===== src/rtl/haraka_s_absorb_pad.sv =====
// Byte-serial message packer for Haraka-S: fills RATE_BYTES-wide rate blocks and pads the final block.
// A block is presented the edge after it fills or after end-of-message; in_ready stalls the byte source while a block is held.
// Optional sticky err for data driven during HOLD: define HARAKA_PAD_ERR_EN.
module haraka_s_absorb_pad #(
    parameter int         RATE_BYTES = 32,
    parameter logic [7:0] PAD_BYTE   = 8'h1F
) (
    input  logic                    clk,
    input  logic                    reset,
    input  logic                    enable,
    input  logic [7:0]              serial_in,
    input  logic                    process_input,
    output logic                    in_ready,
    output logic [8*RATE_BYTES-1:0] block_out,
    output logic                    block_valid,
    output logic                    block_last,
    input  logic                    block_ready,
    output logic                    err
);

    localparam int BW = 8 * RATE_BYTES;
    localparam int CW = (RATE_BYTES > 1) ? $clog2(RATE_BYTES) : 1;

    typedef enum logic [0:0] {
        ABSORB = 1'b0,
        HOLD   = 1'b1
    } state_t;

    state_t          state_q;
    logic [CW-1:0]   cnt_q;
    logic [BW-1:0]   buf_q;
    logic [BW-1:0]   pad_blk_d;
    logic            valid_q;
    logic            last_q;
    logic            active_q;
    logic            last_byte;

    assign last_byte = (cnt_q == CW'(RATE_BYTES - 1));

    // Pad byte at the first free slot, zeros after it, top bit of the last byte set.
    always_comb begin
        pad_blk_d = buf_q;
        for (int i = 0; i < RATE_BYTES; i++) begin
            if (i == int'(cnt_q))
                pad_blk_d[8*i +: 8] = buf_q[8*i +: 8] | PAD_BYTE;
            else if (i > int'(cnt_q))
                pad_blk_d[8*i +: 8] = 8'h00;
        end
        pad_blk_d[BW-1 -: 8] = pad_blk_d[BW-1 -: 8] | 8'h80;
    end

    always_ff @(posedge clk or posedge reset) begin
        if (reset) begin
            state_q  <= ABSORB;
            cnt_q    <= '0;
            buf_q    <= '0;
            valid_q  <= 1'b0;
            last_q   <= 1'b0;
            active_q <= 1'b0;
        end else begin
            case (state_q)
                ABSORB: begin
                    // Any sampled process_input pulse, even with enable low, opens a message.
                    if (process_input)
                        active_q <= 1'b1;
                    if (enable && process_input) begin
                        buf_q[8*int'(cnt_q) +: 8] <= serial_in;
                        if (last_byte) begin
                            cnt_q   <= '0;
                            valid_q <= 1'b1;
                            last_q  <= 1'b0;
                            state_q <= HOLD;
                        end else begin
                            cnt_q <= cnt_q + 1'b1;
                        end
                    end else if (enable && active_q) begin
                        buf_q   <= pad_blk_d;
                        cnt_q   <= '0;
                        valid_q <= 1'b1;
                        last_q  <= 1'b1;
                        state_q <= HOLD;
                    end
                end
                HOLD: begin
                    if (block_ready) begin
                        buf_q   <= '0;
                        valid_q <= 1'b0;
                        last_q  <= 1'b0;
                        state_q <= ABSORB;
                        if (last_q)
                            active_q <= 1'b0;
                    end
                end
                default: state_q <= ABSORB;
            endcase
        end
    end

    assign in_ready    = (state_q == ABSORB);
    assign block_out   = buf_q;
    assign block_valid = valid_q;
    assign block_last  = last_q;

`ifdef HARAKA_PAD_ERR_EN
    logic err_q;

    always_ff @(posedge clk or posedge reset) begin
        if (reset)
            err_q <= 1'b0;
        else if (enable && process_input && !in_ready)
            err_q <= 1'b1;
    end

    assign err = err_q;
`else
    assign err = 1'b0;
`endif

endmodule

===== config.mk =====
export PLATFORM = asap7
export DESIGN_NAME = haraka_s_absorb_pad
export DESIGN_NICKNAME = d
export VERILOG_FILES = /design/src/rtl/haraka_s_absorb_pad.sv
export SDC_FILE = /design/constraint.sdc
export NUM_CORES = 1
export LEC_CHECK = 0
export ABC_AREA = 0
export BUFFER_PORTS_ARGS = -buffer_cell BUFx2_ASAP7_75t_R
export CORE_ASPECT_RATIO = 1.2
export CORE_MARGIN = 1
export CORE_UTILIZATION = 30
export CORNER = BC
export CTS_CLUSTER_DIAMETER = 25
export DETAILED_ROUTE_END_ITERATION = 8
export GPL_TIMING_DRIVEN = 0
export HOLD_SLACK_MARGIN = 6.0
export MAX_ROUTING_LAYER = M5
export PLACE_DENSITY = 0.61
export SETUP_SLACK_MARGIN = 20.0
export SLEW_MARGIN = 20
export SYNTH_ARGS = -nofsm -noshare
export SYNTH_HDL_FRONTEND = slang
export SYNTH_SLANG_ARGS = --single-unit

===== constraint.sdc =====
# times in ps, capacitances in fF
create_clock -name clk -period 970 [get_ports clk]
set_input_delay 97 -clock clk [delete_from_list [all_inputs] [get_ports clk]]
set_output_delay 97 -clock clk [all_outputs]
set_load 1 [all_outputs]

===== asap7_excerpts/config.mk =====
# Excerpt of asap7/config.mk
# A value set with ?= is a default, which the design's own settings replace.
export DONT_USE_CELLS          = *x1p*_ASAP7* *xp*_ASAP7*
export DONT_USE_CELLS          += SDF* ICG*
export MIN_ROUTING_LAYER       ?= M2
export MIN_CLK_ROUTING_LAYER   ?= M4
export MAX_ROUTING_LAYER       ?= M7

===== asap7_excerpts/tech.lef =====
# Excerpt of asap7/lef/asap7_tech_1x_201209.lef
LAYER M1
  TYPE ROUTING ;
  DIRECTION VERTICAL ;
  PITCH 0.036 ;
  WIDTH 0.018 ;
END M1
LAYER M2
  TYPE ROUTING ;
  DIRECTION HORIZONTAL ;
  WIDTH 0.018 ;
  PITCH 0.045 0.036 ;
END M2
LAYER M3
  TYPE ROUTING ;
  DIRECTION VERTICAL ;
  PITCH 0.036 ;
  WIDTH 0.018 ;
END M3
LAYER M4
  TYPE ROUTING ;
  DIRECTION HORIZONTAL ;
  PITCH 0.048 ;
  WIDTH 0.024 ;
END M4
LAYER M5
  TYPE ROUTING ;
  DIRECTION VERTICAL ;
  PITCH 0.048 ;
  WIDTH 0.024 ;
END M5
LAYER M6
  TYPE ROUTING ;
  DIRECTION HORIZONTAL ;
  PITCH 0.064 ;
  WIDTH 0.032 ;
END M6
LAYER M7
  TYPE ROUTING ;
  DIRECTION VERTICAL ;
  PITCH 0.064 ;
  WIDTH 0.032 ;
  TYPE ROUTING ;
  DIRECTION VERTICAL ;
END M7
# Excerpt of asap7/lef/asap7sc7p5t_28_R_1x_220121a.lef
SITE asap7sc7p5t
  CLASS CORE ;
  SIZE 0.054 BY 0.270 ;
END asap7sc7p5t

===== asap7_excerpts/setRC.tcl =====
# Excerpt of asap7/setRC.tcl
# kohm/um and fF/um, for estimates until the routed wires are extracted.
set_layer_rc -layer M2 -resistance 4.62311E-02 -capacitance 1.84542E-01
set_layer_rc -layer M3 -resistance 3.63251E-02 -capacitance 1.53955E-01
set_layer_rc -layer M4 -resistance 2.03083E-02 -capacitance 1.89434E-01
set_layer_rc -layer M5 -resistance 1.93005E-02 -capacitance 1.71593E-01
set_layer_rc -layer M6 -resistance 1.18619E-02 -capacitance 1.76146E-01
set_layer_rc -layer M7 -resistance 1.25311E-02 -capacitance 1.47030E-01
set_wire_rc -signal -resistance 3.23151E-02 -capacitance 1.73323E-01
set_wire_rc -clock -resistance 5.13971E-02 -capacitance 1.44549E-01

===== asap7_excerpts/cells.lib =====
/* Excerpt of the cell library that the flow read, with its values unchanged. Cells: for some kinds
   of gate, the type with the most total area after synthesis (run 1). It also covers part of the
   worst setup path after synthesis (run 1). Delay tables are given for some arcs of that path, cut
   to the rows and columns near its slews and loads. Where several tables fit an arc's edges, the
   slowest sets its delay; tables that set no delay on this path are left out. Further tables are
   examples, with their first few index points only. All files have the units and conditions of the
   first. Everything else is left out. */
/* asap7/lib/NLDM/asap7sc7p5t_AO_RVT_FF_nldm_211120.lib.gz */
library (asap7sc7p5t_AO_RVT_FF_nldm_211120) {
  delay_model : table_lookup;
  capacitive_load_unit (1,ff);
  leakage_power_unit : "1pW";
  time_unit : "1ps";
  voltage_unit : "1V";
  input_threshold_pct_fall : 50;
  input_threshold_pct_rise : 50;
  nom_temperature : 0;
  nom_voltage : 0.77;
  output_threshold_pct_fall : 50;
  output_threshold_pct_rise : 50;
  slew_lower_threshold_pct_fall : 10;
  slew_lower_threshold_pct_rise : 10;
  slew_upper_threshold_pct_fall : 90;
  slew_upper_threshold_pct_rise : 90;
  operating_conditions (PVT_0P77V_0C) {
    process : 1;
    temperature : 0;
    voltage : 0.77;
  }
  lu_table_template (delay_template_7x7_x1) {
    variable_1 : input_net_transition;
    variable_2 : total_output_net_capacitance;
  }
  cell (AO211x2_ASAP7_75t_R) {
    area : 0.23328;
    pin (Y) {
      direction : output;
      function : "(A1 * A2) + (B) + (C)";
      max_capacitance : 92.16;
      timing () {
        related_pin : "A2";
        timing_sense : positive_unate;
        timing_type : combinational;
        cell_rise (delay_template_7x7_x1) {
          index_1 ("10, 20, 40");
          index_2 ("1.44, 2.88");
          values ( \
            "21.2066, 23.9385", \
            "23.1081, 25.8262", \
            "26.383, 29.1402" \
          );
        }
      }
    }
    pin (A1) {
      direction : input;
      capacitance : 0.99904;
    }
    pin (A2) {
      direction : input;
      capacitance : 0.946684;
    }
    pin (B) {
      direction : input;
      capacitance : 0.903784;
    }
    pin (C) {
      direction : input;
      capacitance : 0.944065;
    }
  }
  cell (AO32x1_ASAP7_75t_R) {
    area : 0.11664;
    leakage_power () {
      value : 81.0493;
    }
    pin (Y) {
      direction : output;
      function : "(A1 * A2 * A3) + (B1 * B2)";
      max_capacitance : 46.08;
    }
    pin (A1) {
      direction : input;
      capacitance : 0.555933;
    }
    pin (A2) {
      direction : input;
      capacitance : 0.469737;
    }
    pin (A3) {
      direction : input;
      capacitance : 0.517448;
    }
    pin (B1) {
      direction : input;
      capacitance : 0.485909;
    }
    pin (B2) {
      direction : input;
      capacitance : 0.443089;
    }
  }
}
/* asap7/lib/NLDM/asap7sc7p5t_INVBUF_RVT_FF_nldm_220122.lib.gz */
library (asap7sc7p5t_INVBUF_RVT_FF_nldm_211120) {
  lu_table_template (delay_template_7x7_x1) {
    variable_1 : input_net_transition;
    variable_2 : total_output_net_capacitance;
  }
  cell (BUFx6f_ASAP7_75t_R) {
    area : 0.1458;
    pin (Y) {
      direction : output;
      function : "A";
      max_capacitance : 184.32;
      timing () {
        related_pin : "A";
        timing_sense : positive_unate;
        timing_type : combinational;
        cell_fall (delay_template_7x7_x1) {
          index_1 ("5, 10");
          index_2 ("5.76, 11.52");
          values ( \
            "13.293, 16.0337", \
            "14.9841, 17.745" \
          );
        }
      }
    }
    pin (A) {
      direction : input;
      capacitance : 1.33316;
    }
  }
  cell (INVx1_ASAP7_75t_R) {
    area : 0.04374;
    leakage_power () {
      value : 32.6162;
    }
    pin (Y) {
      direction : output;
      function : "!A";
      max_capacitance : 46.08;
    }
    pin (A) {
      direction : input;
      capacitance : 0.683716;
    }
  }
}
/* asap7/lib/NLDM/asap7sc7p5t_OA_RVT_FF_nldm_211120.lib.gz */
library (asap7sc7p5t_OA_RVT_FF_nldm_211120) {
  lu_table_template (delay_template_7x7_x1) {
    variable_1 : input_net_transition;
    variable_2 : total_output_net_capacitance;
  }
  cell (OA21x2_ASAP7_75t_R) {
    area : 0.10206;
    pin (Y) {
      direction : output;
      function : "(A1 * B) + (A2 * B)";
      max_capacitance : 92.16;
      timing () {
        related_pin : "B";
        timing_sense : positive_unate;
        timing_type : combinational;
        when : "(A1 * !A2)";
        cell_rise (delay_template_7x7_x1) {
          index_1 ("5, 10");
          index_2 ("1.44, 2.88, 5.76");
          values ( \
            "16.2206, 18.7715, 23.1502", \
            "17.1387, 19.688, 24.067" \
          );
        }
      }
    }
    pin (A1) {
      direction : input;
      capacitance : 0.618357;
    }
    pin (A2) {
      direction : input;
      capacitance : 0.64849;
    }
    pin (B) {
      direction : input;
      capacitance : 0.636321;
    }
  }
  cell (OAI22x1_ASAP7_75t_R) {
    area : 0.1458;
    leakage_power () {
      value : 120.078;
    }
    pin (Y) {
      direction : output;
      function : "(!A1 * !A2) + (!B1 * !B2)";
      max_capacitance : 46.08;
    }
    pin (A1) {
      direction : input;
      capacitance : 1.19764;
    }
    pin (A2) {
      direction : input;
      capacitance : 1.33519;
    }
    pin (B1) {
      direction : input;
      capacitance : 1.10439;
    }
    pin (B2) {
      direction : input;
      capacitance : 1.24926;
    }
  }
}
/* asap7/lib/NLDM/asap7sc7p5t_SIMPLE_RVT_FF_nldm_211120.lib.gz */
library (asap7sc7p5t_SIMPLE_RVT_FF_nldm_250407) {
  lu_table_template (delay_template_7x7) {
    variable_1 : input_net_transition;
    variable_2 : total_output_net_capacitance;
  }
  cell (AND2x2_ASAP7_75t_R) {
    area : 0.08748;
    pin (Y) {
      direction : output;
      function : "(A * B)";
      max_capacitance : 92.16;
      timing () {
        related_pin : "B";
        timing_sense : positive_unate;
        timing_type : combinational;
        cell_fall (delay_template_7x7) {
          index_1 ("5, 10");
          index_2 ("2.88, 5.76");
          values ( \
            "16.1726, 19.993", \
            "17.8149, 21.6388" \
          );
        }
      }
    }
    pin (A) {
      direction : input;
      capacitance : 0.565527;
    }
    pin (B) {
      direction : input;
      capacitance : 0.577011;
    }
  }
  cell (OR4x1_ASAP7_75t_R) {
    area : 0.10206;
    pin (Y) {
      direction : output;
      function : "(A) + (B) + (C) + (D)";
      max_capacitance : 46.08;
      timing () {
        related_pin : "C";
        timing_sense : positive_unate;
        timing_type : combinational;
        cell_fall (delay_template_7x7) {
          index_1 ("10, 20");
          index_2 ("2.88, 5.76");
          values ( \
            "33.4832, 41.4054", \
            "35.2469, 43.1719" \
          );
        }
      }
    }
    pin (A) {
      direction : input;
      capacitance : 0.65693;
    }
    pin (B) {
      direction : input;
      capacitance : 0.613645;
    }
    pin (C) {
      direction : input;
      capacitance : 0.612334;
    }
    pin (D) {
      direction : input;
      capacitance : 0.630443;
    }
  }
}
/* asap7/lib/NLDM/asap7sc7p5t_SEQ_RVT_FF_nldm_220123.lib */
library (asap7sc7p5t_SEQ_RVT_FF_nldm_220123) {
  power_lut_template (passive_power_template_7x1) {
    variable_1 : input_transition_time;
  }
  cell (DFFASRHQNx1_ASAP7_75t_R) {
    area : 0.37908;
    leakage_power () {
      value : 190.671;
    }
    pin (QN) {
      direction : output;
      function : "IQN";
      max_capacitance : 46.08;
    }
    pin (CLK) {
      direction : input;
      capacitance : 0.503152;
      internal_power () {
        when : "(!D * !RESETN * !SETN * !QN)";
        rise_power (passive_power_template_7x1) {
          index_1 ("5, 10, 20");
          values ( \
            "0.3345, 0.32966, 0.324972" \
          );
        }
      }
    }
    pin (D) {
      direction : input;
      capacitance : 0.623429;
    }
    pin (RESETN) {
      direction : input;
      capacitance : 0.802909;
    }
    pin (SETN) {
      direction : input;
      capacitance : 1.16446;
    }
    ff (IQN,IQNN) {
      clear : "!SETN";
      clocked_on : "CLK";
      next_state : "!D";
      preset : "!RESETN";
    }
  }
}

Cells and area after synthesis (run 1), for the excerpt's cell types
- cells by type (cell ; count ; total area (um^2)):
    DFFASRHQNx1 ; 265 ; 100.456
    OAI22x1 ; 138 ; 20.120
    INVx1 ; 290 ; 12.685
    OA21x2 ; 74 ; 7.552
    AO32x1 ; 50 ; 5.832
    AND2x2 ; 34 ; 2.974
    OR4x1 ; 16 ; 1.633
    BUFx6f ; 8 ; 1.166
    AO211x2 ; 2 ; 0.467
    other types (39) ; 512 ; 52.269
    all cells ; 1389 ; 205.155

Worst setup path after synthesis (run 1), arc by arc
No wires, ideal clock.
- path type: input-to-reg
- input arrival: 97.0 ps
- arc by arc (cell ; arc ; transitions ; slew at the input (ps) ; load (fF) ; cell delay (ps)):
    BUFx6f ; A -> Y ; fall -> fall ; 0.0 ; 6.54 ; 12.0
    AND2x2 ; B -> Y ; fall -> fall ; 8.9 ; 4.35 ; 19.4
    BUFx3 ; A -> Y ; fall -> fall ; 14.2 ; 6.47 ; 20.0
    OR4x1 ; C -> Y ; fall -> fall ; 14.0 ; 4.24 ; 37.9
    OAI21x1 ; A2 -> Y ; fall -> rise ; 27.1 ; 4.58 ; 22.7
    AO211x2 ; A2 -> Y ; rise -> rise ; 34.0 ; 0.64 ; 23.9
    OA21x2 ; B -> Y ; rise -> rise ; 7.5 ; 0.62 ; 15.2
- arrival: 248.1 ps
- data required time: 955.3 ps
- path slack: 707.2 ps

==> results of run 1 <==
==> worst reg2reg max path, stage by stage, from the launching register on <==
cell and delay, ps:
DFFASRHQNx1 44, BUFx6f 19, BUFx4f 21, NOR2x1 36
BUFx2 41, AOI211x1 52, OAI22x1 24
==> kinds of logic (layout without fill, tap and decap cells) <==
| family | count (synthesis) | in the layout | synth area share [%] |
|---|---|---|---|
| xor gates and xnor gates | 4 | 4 | 0.3198 |
| buffers and inverters | 394 | 697 | 10.46 |
| and+or+nand+nor | 275 | 275 | 12.90 |
| DFF | 265 | 265 | 48.97 |
| AOI/OAI and AO/OA | 449 | 449 | 27.31 |
| other | 2 | 266 | 0.04264 |
==> registers in the layout (all words and copies together), names as in the netlist <==
register     count
block_out      256
cnt_q            5
active_q         1
block_last       1
block_valid      1
state_q          1
==> layout by cell type (no fill, tap or decap), drive strengths merged, types with 4 or more instances in the layout <==
cell type / instances
AND2: 37
AND3: 26
AND4: 27
AND5: 7
AO21: 68
AO22: 26
AO221: 11
AO32: 50
AOI21: 9
AOI211: 9
AOI22: 15
AOI221: 4
BUF: 396
DFFASRHQN: 265
INV: 298
NAND2: 68
NOR2: 37
OA21: 74
OA211: 15
OAI21: 22
OAI22: 138
OR2: 22
OR3: 26
OR4: 16
OR5: 6
TIEHI: 265
XNOR2: 4
==> routing by layer <==
| metal | vias to the layer above | wire length [µm] |
|---|---|---|
| M1 | 5602 | - |
| M2 | 9551 | 2465 |
| M3 | 1396 | 3310 |
| M4 | 230 | 782 |
| M5 | 0 | 300 |
| M6 | 0 | 0 |
| M7 | - | 0 |
==> area by class of cell <==
class | count | area [µm²]
timing repair buffer | 275 | 21.53
clock inverter | 9 | 1.575
multi-input combinational | 728 | 83.15
clock buffer | 19 | 5.016
inverter | 292 | 12.83
tie | 266 | 11.63
tap | 210 | 6.124
sequential | 265 | 100.5
buffer | 102 | 8.661
fill | 3267 | 424.1
==> power groups by stage <==
stage	Combinational (W)	Clock, W	Sequential [W]
detailed placement	0.000467	0	0.000326
global placement	0.000462	0	0.000327
finish	0.000473	0.000312	0.000319
CTS	0.000469	0.000316	0.000319
global route	0.000488	0.000328	0.000320
floorplan	0.000348	0	0.000324
==> through the flow <==
step / std cells / utilization [%] / power [W] / setup WS [ps]
CTS: 2166 / 37.18 / 0.001104 / 720.7
global route: 2166 / 37.18 / 0.001136 / 712.1
detailed placement: 2138 / 36.20 / 0.0007928 / 676.1
floorplan: 1653 / - / 0.0006721 / 368.2
finish: 2166 / 37.18 / 0.001104 / 716.0
global placement: 2132 / 35.91 / 0.0007893 / 187.3
==> worst min path at each step <==
stage                     slack [ps]           start        endpoint  cells past startpoint
after floorplan                   37  block_out[124]  block_out[124]                      1
after global placement            38  block_out[246]  block_out[246]                      1
after detailed placement          38  block_out[191]  block_out[191]                      1
after CTS                         39  block_out[142]  block_out[142]                      1
after global routing              39  block_out[191]  block_out[191]                      1
final                             38  block_out[141]  block_out[141]                      1
==> results.txt, run 1 <==
Finished Cell Area = 251.0 µm²
Area contributors post-synth = DFFASRHQNx1, OAI22x1, INVx1, OA21x2, AO32x1
top post-synthesis cells by count = INVx1, DFFASRHQNx1, OAI22x1
fin crit share = 26.19%
row cnt = 105
Startpoint Class = register
Yosys warning count = 1
Stages on worst setup path = 6
clock power share = 28.3%
P_leak = 116.4 nW
post-cts resize count = 0
top-area cell type share of the netlist area = 48.97%
mapped cell area = 205.2 µm²
die height = 30.65 µm
syn_area_per_cell = 0.1477 µm²
residual DRC count = 0
number of global-route vias before repair = 14657
Post-DP HPWL = 5.470 mm
worst vdd rail ir drop = 1.862 mV
delay-heaviest family, CP = buffers and inverters
die width = 25.87 µm
final antenna diode count = 0
M2 Track Usage GR = 22.76%
Worst R2R Setup Slack = 716 ps
flop and latch count out of synthesis = 265
CTS Hold Buffers Added = 0
fin nets = 1959
net switching power figure = 0.0004904 W
Worst Hold Class = register to register
count of different cell masters after synthesis = 48
Crit. End Element = register
Synth area leader = DFFASRHQNx1
crit path to = block_out[208]
critical-path cell list = BUFx6f, BUFx4f, NOR2x1, BUFx2, AOI211x1, OAI22x1
CP bufs+invs = 3
reg2reg end = block_out[208]
WL final = 6.859 mm
GRT M4 Usage = 3.050%
dominant synthesized flop cell = DFFASRHQNx1
Worst Max-Slew Pin Slew = 126.4 ps
count leader, synth = INVx1
Period minus WS final = 254.0 ps
M3 Track Usage GR = 20.67%
ys async rst share = 100.0%
worst-path fanout max = 10
die area = 792.9 µm²
Placer Congestion = 0.7741
outcome = finished clean
Post-Place Cell Area = 244.4 µm²
Area Growth Syn to Fin = 22.34%
number of buffers created by CTS = 16
Int Pwr = 0.0006131 W
Max Freq = 3936 MHz
gr usage total = 13.10%
worst skew pair latency = 70 ps
Initial Util = 30.39%
largest net degree at the start of global routing = 46
CTS tree = done
setup_tns = 0 ps
Hold Worst Slack = 38.36 ps
kind of critical path = register to register
Post-DRT Antenna Nets = 0
Worst Path Arrival = 306 ps
worst-case reg-to-reg path depth = 6
Max Clock Skew = 9.067 ps
busiest layer in global routing = M2
Worst EP required = 1022 ps
crit path launch = cnt_q[3]
RSZ-0062 raised after global routing = no
wire per inst = 3.167 µm
clock slew at reported path FFs = 17 ps
Post-Syn Instances = 1389
switching part of the total = 44.44%
Root Buffer = BUFx8
DRT iter0 DRCs = 425
first-pass GRT wire length = 9.648 mm
DR vias = 16779
Comb power frac = 42.8%
max-slew violations = 0
GRT overflow = 0
Pre-antenna DRT Iters = 4
layout cell share with drive strength beyond 1 = 29.75%
reg2reg start = cnt_q[3]
Boundary Pins = 273
Final Hold Vio Count = 0
clock net sink count = 265
clk buf depth = 3
DR vias/cell = 7.747
sequential-to-total area share from yosys stat = 48.97%
Seq pwr share = 28.9%
Max-Cap Viols = 0
# setup viols final = 0
postcts setup bufs = 0
Slew headroom = 60.49%
Power Dens Cells = 4397 nW/µm²
Worst path slowest cell = AOI211x1
Port Buffers = 269
H-tree levels = 1
core region area = 675.1 µm²
slowest cell delay on critical path = 48 ps
No activity file was read; power rests on OpenSTA's default activity.
==> run 2, diff against run 1 <==
Settings changed: PLACE_DENSITY 0.61 to 0.62.
Clock period 970 ps to 221 ps, I/O delays scaled along.
==> results.txt, run 2 (same netlist as run 1, synthesis figures left out) <==
GRT overflow = 0 (unchanged)
number of global-route vias before repair = 15581 (was 14657)
Boundary Pins = 273 (unchanged)
wire per inst = 3.109 µm (was 3.167 µm)
Initial Util = 30.39% (unchanged)
hold wc startpoint = serial_in[6] (was block_out[141])
first-pass GRT wire length = 10.06 mm (was 9.648 mm)
fin nets = 2128 (was 1959)
slowest cell delay on critical path = 43 ps (was 48 ps)
fin worst setup slack = -5.654 ps (was 716.0 ps)
Max Freq = 4412 MHz (was 3936 MHz)
Placer Congestion = 0.7619 (was 0.7741)
crit path launch = cnt_q[1] (was cnt_q[3])
worst-path fanout max = 8 (was 10)
row cnt = 105 (unchanged)
clock slew at reported path FFs = 15 ps (was 17 ps)
die width = 25.87 µm (unchanged)
fin crit share = 102.6% (was 26.19%)
gr usage total = 13.68% (was 13.10%)
Hold Worst Slack = 9.108 ps (was 38.36 ps)
CTS tree = done (unchanged)
outcome = finished with violations (was finished clean)
Worst Hold Class = primary input to register (was register to register)
Worst Max-Slew Pin Slew = 278.6 ps (was 126.4 ps)
clk buf depth = 3 (unchanged)
max reg flops = 256 (unchanged)
DR vias/cell = 7.601 (was 7.747)
DR vias = 17733 (was 16779)
kind of critical path = register to register (unchanged)
Worst Path Arrival = 276 ps (was 306 ps)
Worst EP required = 271 ps (was 1022 ps)
Area Growth Syn to Fin = 35.34% (was 22.34%)
die height = 30.65 µm (unchanged)
RSZ-0062 raised after global routing = yes (was no)
WL final = 7.254 mm (was 6.859 mm)
Port Buffers = 269 (unchanged)
Worst path slowest cell = DFFASRHQNx1 (was AOI211x1)
Crit. End Element = register (unchanged)
fin util = 41.13% (was 37.18%)
critical-path cell list = BUFx6f, AND3x1, BUFx6f, XNOR2x2, AND2x4, OR4x2, OAI22x1 (was BUFx6f, BUFx4f, NOR2x1, BUFx2, AOI211x1, OAI22x1)
Max Clock Skew = 7.290 ps (was 9.067 ps)
Root Buffer = BUFx8 (unchanged)
Placed Cells = 2134 (was 2138)
residual DRC count = 0 (unchanged)
Pre-antenna DRT Iters = 4 (unchanged)
violated checks = negative setup slack
Final Hold Vio Count = 0 (unchanged)
Max-Cap Viols = 0 (unchanged)
Filler Cell Count = 3278 (was 3267)
worst skew pair latency = 68 ps (was 70 ps)
DRT iter0 DRCs = 334 (was 425)
Post-Place Cell Area = 244.3 µm² (was 244.4 µm²)
# setup viols final = 63 (was 0)
Post-DP HPWL = 5.453 mm (was 5.470 mm)
number of buffers created by CTS = 16 (unchanged)
commonest non-fill, non-tap cell in the layout = BUFx2 (unchanged)
P_leak = 149.8 nW (was 116.4 nW)
layout cell share with drive strength beyond 1 = 39.10% (was 29.75%)
Post-DRT Antenna Nets = 0 (unchanged)
most frequent cells in the layout = BUFx2, INVx1, DFFASRHQNx1, TIEHIx1, OAI22x1 (unchanged)
core region area = 675.1 µm² (unchanged)
Power Dens Cells = 20490 nW/µm² (was 4397 nW/µm²)
Period minus WS final = 226.7 ps (was 254.0 ps)
final antenna diode count = 0 (unchanged)
H-tree levels = 1 (unchanged)
fin cells = 2333 (was 2166)
largest net degree at the start of global routing = 95 (was 46)
Startpoint Class = register (unchanged)
crit-path most repeated cell = BUFx6f
Slew headroom = 12.95% (was 60.49%)
die area = 792.9 µm² (unchanged)
max-slew violations = 0 (unchanged)
reg2reg start = cnt_q[1] (was cnt_q[3])
Finished Cell Area = 277.6 µm² (was 251.0 µm²)
clock net sink count = 265 (unchanged)
worst vdd rail ir drop = 7.263 mV (was 1.862 mV)
## run 2: report_power, final
| group | switching (W) | total (W) | internal [W] |
|---|---|---|---|
| clock network | 0.000675 | 0.00143 | 0.000757 |
| registers | 0.0000984 | 0.00141 | 0.00131 |
| logic | 0.00156 | 0.00285 | 0.00129 |
## run 2: timing repair
action                     in CTS  in global routing
hold buffers                   31                  0
gates cloned                   12                  6
setup endpoints to repair     261                259
hold endpoints to repair      174                  0
pin swaps                     105                132
setup buffers                  77                 47
## run 2: cell type report
cell class	instances	area, µm²	area share, %
plain buffers	102	13.08	4.710
tie cells	266	11.63	4.191
multi-input cells	732	88.14	31.74
clock inverters	5	0.9623	0.3466
inverters	292	13.06	4.705
repair buffers	440	38.40	13.83
flip-flops and latches	265	100.5	36.18
clock buffers	21	5.788	2.085
well taps	210	6.124	2.206
## run 2: critical path, delay by kind of cell (launching register included)
family          cells  cell delay [ps]
simple gates        3               79
flops               1               43
compound gates      1               14
buf+inv             2               33
xor+xnor            1               32
## run 2: worst paths after layout
path / to / slack, ps / cells after the start
setup / recovery: block_out[178] / -6 / 7
hold / removal: block_out[30] / 9 / 5
setup reg to reg: block_out[178] / -6 / 7
hold reg to reg: block_out[51] / 38 / 1
max in group asynchronous: block_out[173] / 89 / 8
min in group asynchronous: block_out[165] / 17 / 7
## run 2: through the flow
| step | total power, W | worst slack (ps) | TNS (ps) |
|---|---|---|---|
| global placement | 0.003482 | -53.71 | -9928 |
| detailed placement | 0.003495 | -22.24 | -1037 |
| floorplan | 0.002980 | 10.64 | 0 |
| CTS | 0.005453 | -1.453 | -7.420 |
| global route | 0.005832 | -8.667 | -442.2 |
| finish | 0.005689 | -5.654 | -165.4 |
## run 2: routing by layer
| metal | GRT usage [%] | vias to the layer above | wire [µm] |
|---|---|---|---|
| M1 | - | 5942 | - |
| M2 | 22.64 | 9788 | 2393 |
| M3 | 21.40 | 1661 | 3479 |
| M4 | 3.895 | 342 | 970 |
| M5 | 3.470 | 0 | 411 |
| M6 | - | 0 | 0 |
| M7 | - | - | 0 |
==> run 3, diff against run 2 <==
Settings changed: HOLD_SLACK_MARGIN 6.0 to 8.0, PLACE_DENSITY 0.62 to not set, REMOVE_ABC_BUFFERS set to 1.
==> results.txt, run 3 (same netlist as run 1, synthesis figures left out) <==
Finished Cell Area = 281.4 µm² (was 277.6 µm²)
GRT overflow = 0 (unchanged)
first-pass GRT wire length = 10.55 mm (was 10.06 mm)
number of buffers created by CTS = 15 (was 16)
net switching power figure = 0.002400 W (was 0.002334 W)
fin cells = 2341 (was 2333)
slowest cell delay on critical path = 47 ps (was 43 ps)
Pwr Total = 0.005807 W (was 0.005689 W)
violated checks = negative setup slack (unchanged)
layout cell share with drive strength beyond 1 = 40.12% (was 39.10%)
# setup viols final = 64 (was 63)
Setup Slack @ Placement = -202.2 ps (was -22.24 ps)
wire per inst = 3.265 µm (was 3.109 µm)
Max Clock Skew = 5.732 ps (was 7.290 ps)
clock power share = 22.6% (was 25.2%)
Startpoint Class = register (unchanged)
Worst Max-Slew Pin Slew = 135.4 ps (was 278.6 ps)
Post-DP HPWL = 5.067 mm (was 5.453 mm)
fin util = 41.68% (was 41.13%)
delay-heaviest family, CP = simple AND/OR/NAND/NOR gates (unchanged)
Initial Util = 30.39% (unchanged)
Pre-antenna DRT Iters = 6 (was 4)
core region area = 675.1 µm² (unchanged)
Power Dens Cells = 20640 nW/µm² (was 20490 nW/µm²)
clk buf depth = 3 (unchanged)
max reg flops = 256 (unchanged)
row cnt = 105 (unchanged)
CTS tree = done (unchanged)
Post-Place Cell Area = 236.2 µm² (was 244.3 µm²)
die width = 25.87 µm (unchanged)
number of global-route vias before repair = 15913 (was 15581)
fin crit share = 104.2% (was 102.6%)
clock slew at reported path FFs = 15 ps (about the same)
Placed Cells = 2040 (was 2134)
worst-path fanout max = 6 (was 8)
Crit. End Element = register (unchanged)
Port Buffers = 271 (was 269)
critical-path cell list = BUFx6f, BUFx12f, BUFx12f, OR3x2, OR2x2, AOI22x1, AND4x1, AO21x1 (was BUFx6f, AND3x1, BUFx6f, XNOR2x2, AND2x4, OR4x2, OAI22x1)
Placer Congestion = 0.6650 (was 0.7619)
RSZ-0062 raised after global routing = yes (unchanged)
die area = 792.9 µm² (unchanged)
fin worst setup slack = -9.262 ps (was -5.654 ps)
kind of critical path = register to register (unchanged)
switching part of the total = 41.32% (was 41.03%)
H-tree levels = 1 (unchanged)
Max-Cap Viols = 0 (unchanged)
fin nets = 2137 (was 2128)
clock net sink count = 265 (unchanged)
outcome = finished with violations (unchanged)
Seq pwr share = 24.2% (was 24.7%)
P_leak = 156.8 nW (was 149.8 nW)
Area Growth Syn to Fin = 37.18% (was 35.34%)
commonest non-fill, non-tap cell in the layout = BUFx2 (unchanged)
Int Pwr = 0.003408 W (was 0.003355 W)
DR vias/cell = 7.808 (was 7.601)
residual DRC count = 0 (unchanged)
Worst Path Arrival = 279 ps (was 276 ps)
largest net degree at the start of global routing = 71 (was 95)
crit-path most repeated cell = BUFx12f (was BUFx6f)
DR vias = 18279 (was 17733)
final antenna diode count = 0 (unchanged)
Period minus WS final = 230.3 ps (was 226.7 ps)
Slew headroom = 57.69% (was 12.95%)
Post-DRT Antenna Nets = 0 (unchanged)
Root Buffer = BUFx8 (unchanged)
Boundary Pins = 273 (unchanged)
Worst Hold Class = primary input to register (unchanged)
DRT iter0 DRCs = 562 (was 334)
Worst EP required = 270 ps (was 271 ps)
worst skew pair latency = 65 ps (was 68 ps)
most frequent cells in the layout = BUFx2, INVx1, DFFASRHQNx1, TIEHIx1, OAI22x1 (unchanged)
max-slew violations = 0 (unchanged)
worst vdd rail ir drop = 7.973 mV (was 7.263 mV)
Final Hold Vio Count = 0 (unchanged)
Comb power frac = 53.1% (was 50.1%)
Worst path slowest cell = DFFASRHQNx1 (unchanged)
Max Freq = 4343 MHz (was 4412 MHz)
WL final = 7.643 mm (was 7.254 mm)
gr usage total = 14.38% (was 13.68%)
CP bufs+invs = 3 (was 2)
die height = 30.65 µm (unchanged)
[run 3: cell type report]
class                   instances  area, µm²
tie cells                     266      11.63
repair inverters                2     0.1750
fillers                      3103      393.7
repair buffers                538      52.21
clock inverters                 4     0.3208
well taps                     210      6.124
flip-flops and latches        265      100.5
inverters                     292      13.12
clock buffers                  20      5.263
multi-input cells             744      92.12
[run 3: what timing repair did]
item	CTS	global route
pin swaps	190	169
cloned	19	4
setup endpoints to repair	265	262
setup buffers	179	46
hold endpoints to repair	95	0
hold buffers	29	0
resized for setup	211	62
[run 3: metrics by stage]
| stage | hold WS, ps | setup TNS, ps |
|---|---|---|
| floorplan | 24.05 | -118815 |
| global placement | 38.27 | -185637 |
| detailed placement | 37.91 | -41983 |
| CTS | 12.07 | -24.31 |
| global route | 13.90 | -354.2 |
| finish | 15.85 | -180.9 |
[run 3: worst paths after layout]
check / from / end / slack [ps] / depth (start not counted)
min: serial_in[5] / block_out[205] / 16 / 5
max reg2reg: cnt_q[1] / block_out[125] / -9 / 8
min in group asynchronous: reset / block_out[209] / 21 / 7
max in group asynchronous: reset / block_out[101] / 75 / 10
max: cnt_q[1] / block_out[125] / -9 / 8
min reg2reg: block_out[235] / block_out[235] / 38 / 1
[run 3: routing by layer]
layer / GRT usage (%) / vias up / wire length [µm]
M2: 23.36 / 10105 / 2421
M3: 23.34 / 1828 / 3803
M4: 4.084 / 371 / 1064
M7: - / - / 0
M6: - / 0 / 0
M1: - / 5975 / -
M5: 3.034 / 0 / 353
[run 3: worst reg2reg max path, stage delays in order (launching register included)]
cell and delay, ps:
DFFASRHQNx1 47, BUFx6f 20, BUFx12f 17, BUFx12f 15
OR3x2 26, OR2x2 25, AOI22x1 17, AND4x1 30
AO21x1 18
[run 3: power groups by stage]
stage | clock network, W | logic (W) | registers (W)
final | 0.00131 | 0.00309 | 0.00141
after floorplan | 0 | 0.00130 | 0.00150
after detailed placement | 0 | 0.00183 | 0.00151
after global placement | 0 | 0.00178 | 0.00153
after global routing | 0.00138 | 0.00314 | 0.00141
after CTS | 0.00134 | 0.00280 | 0.00141
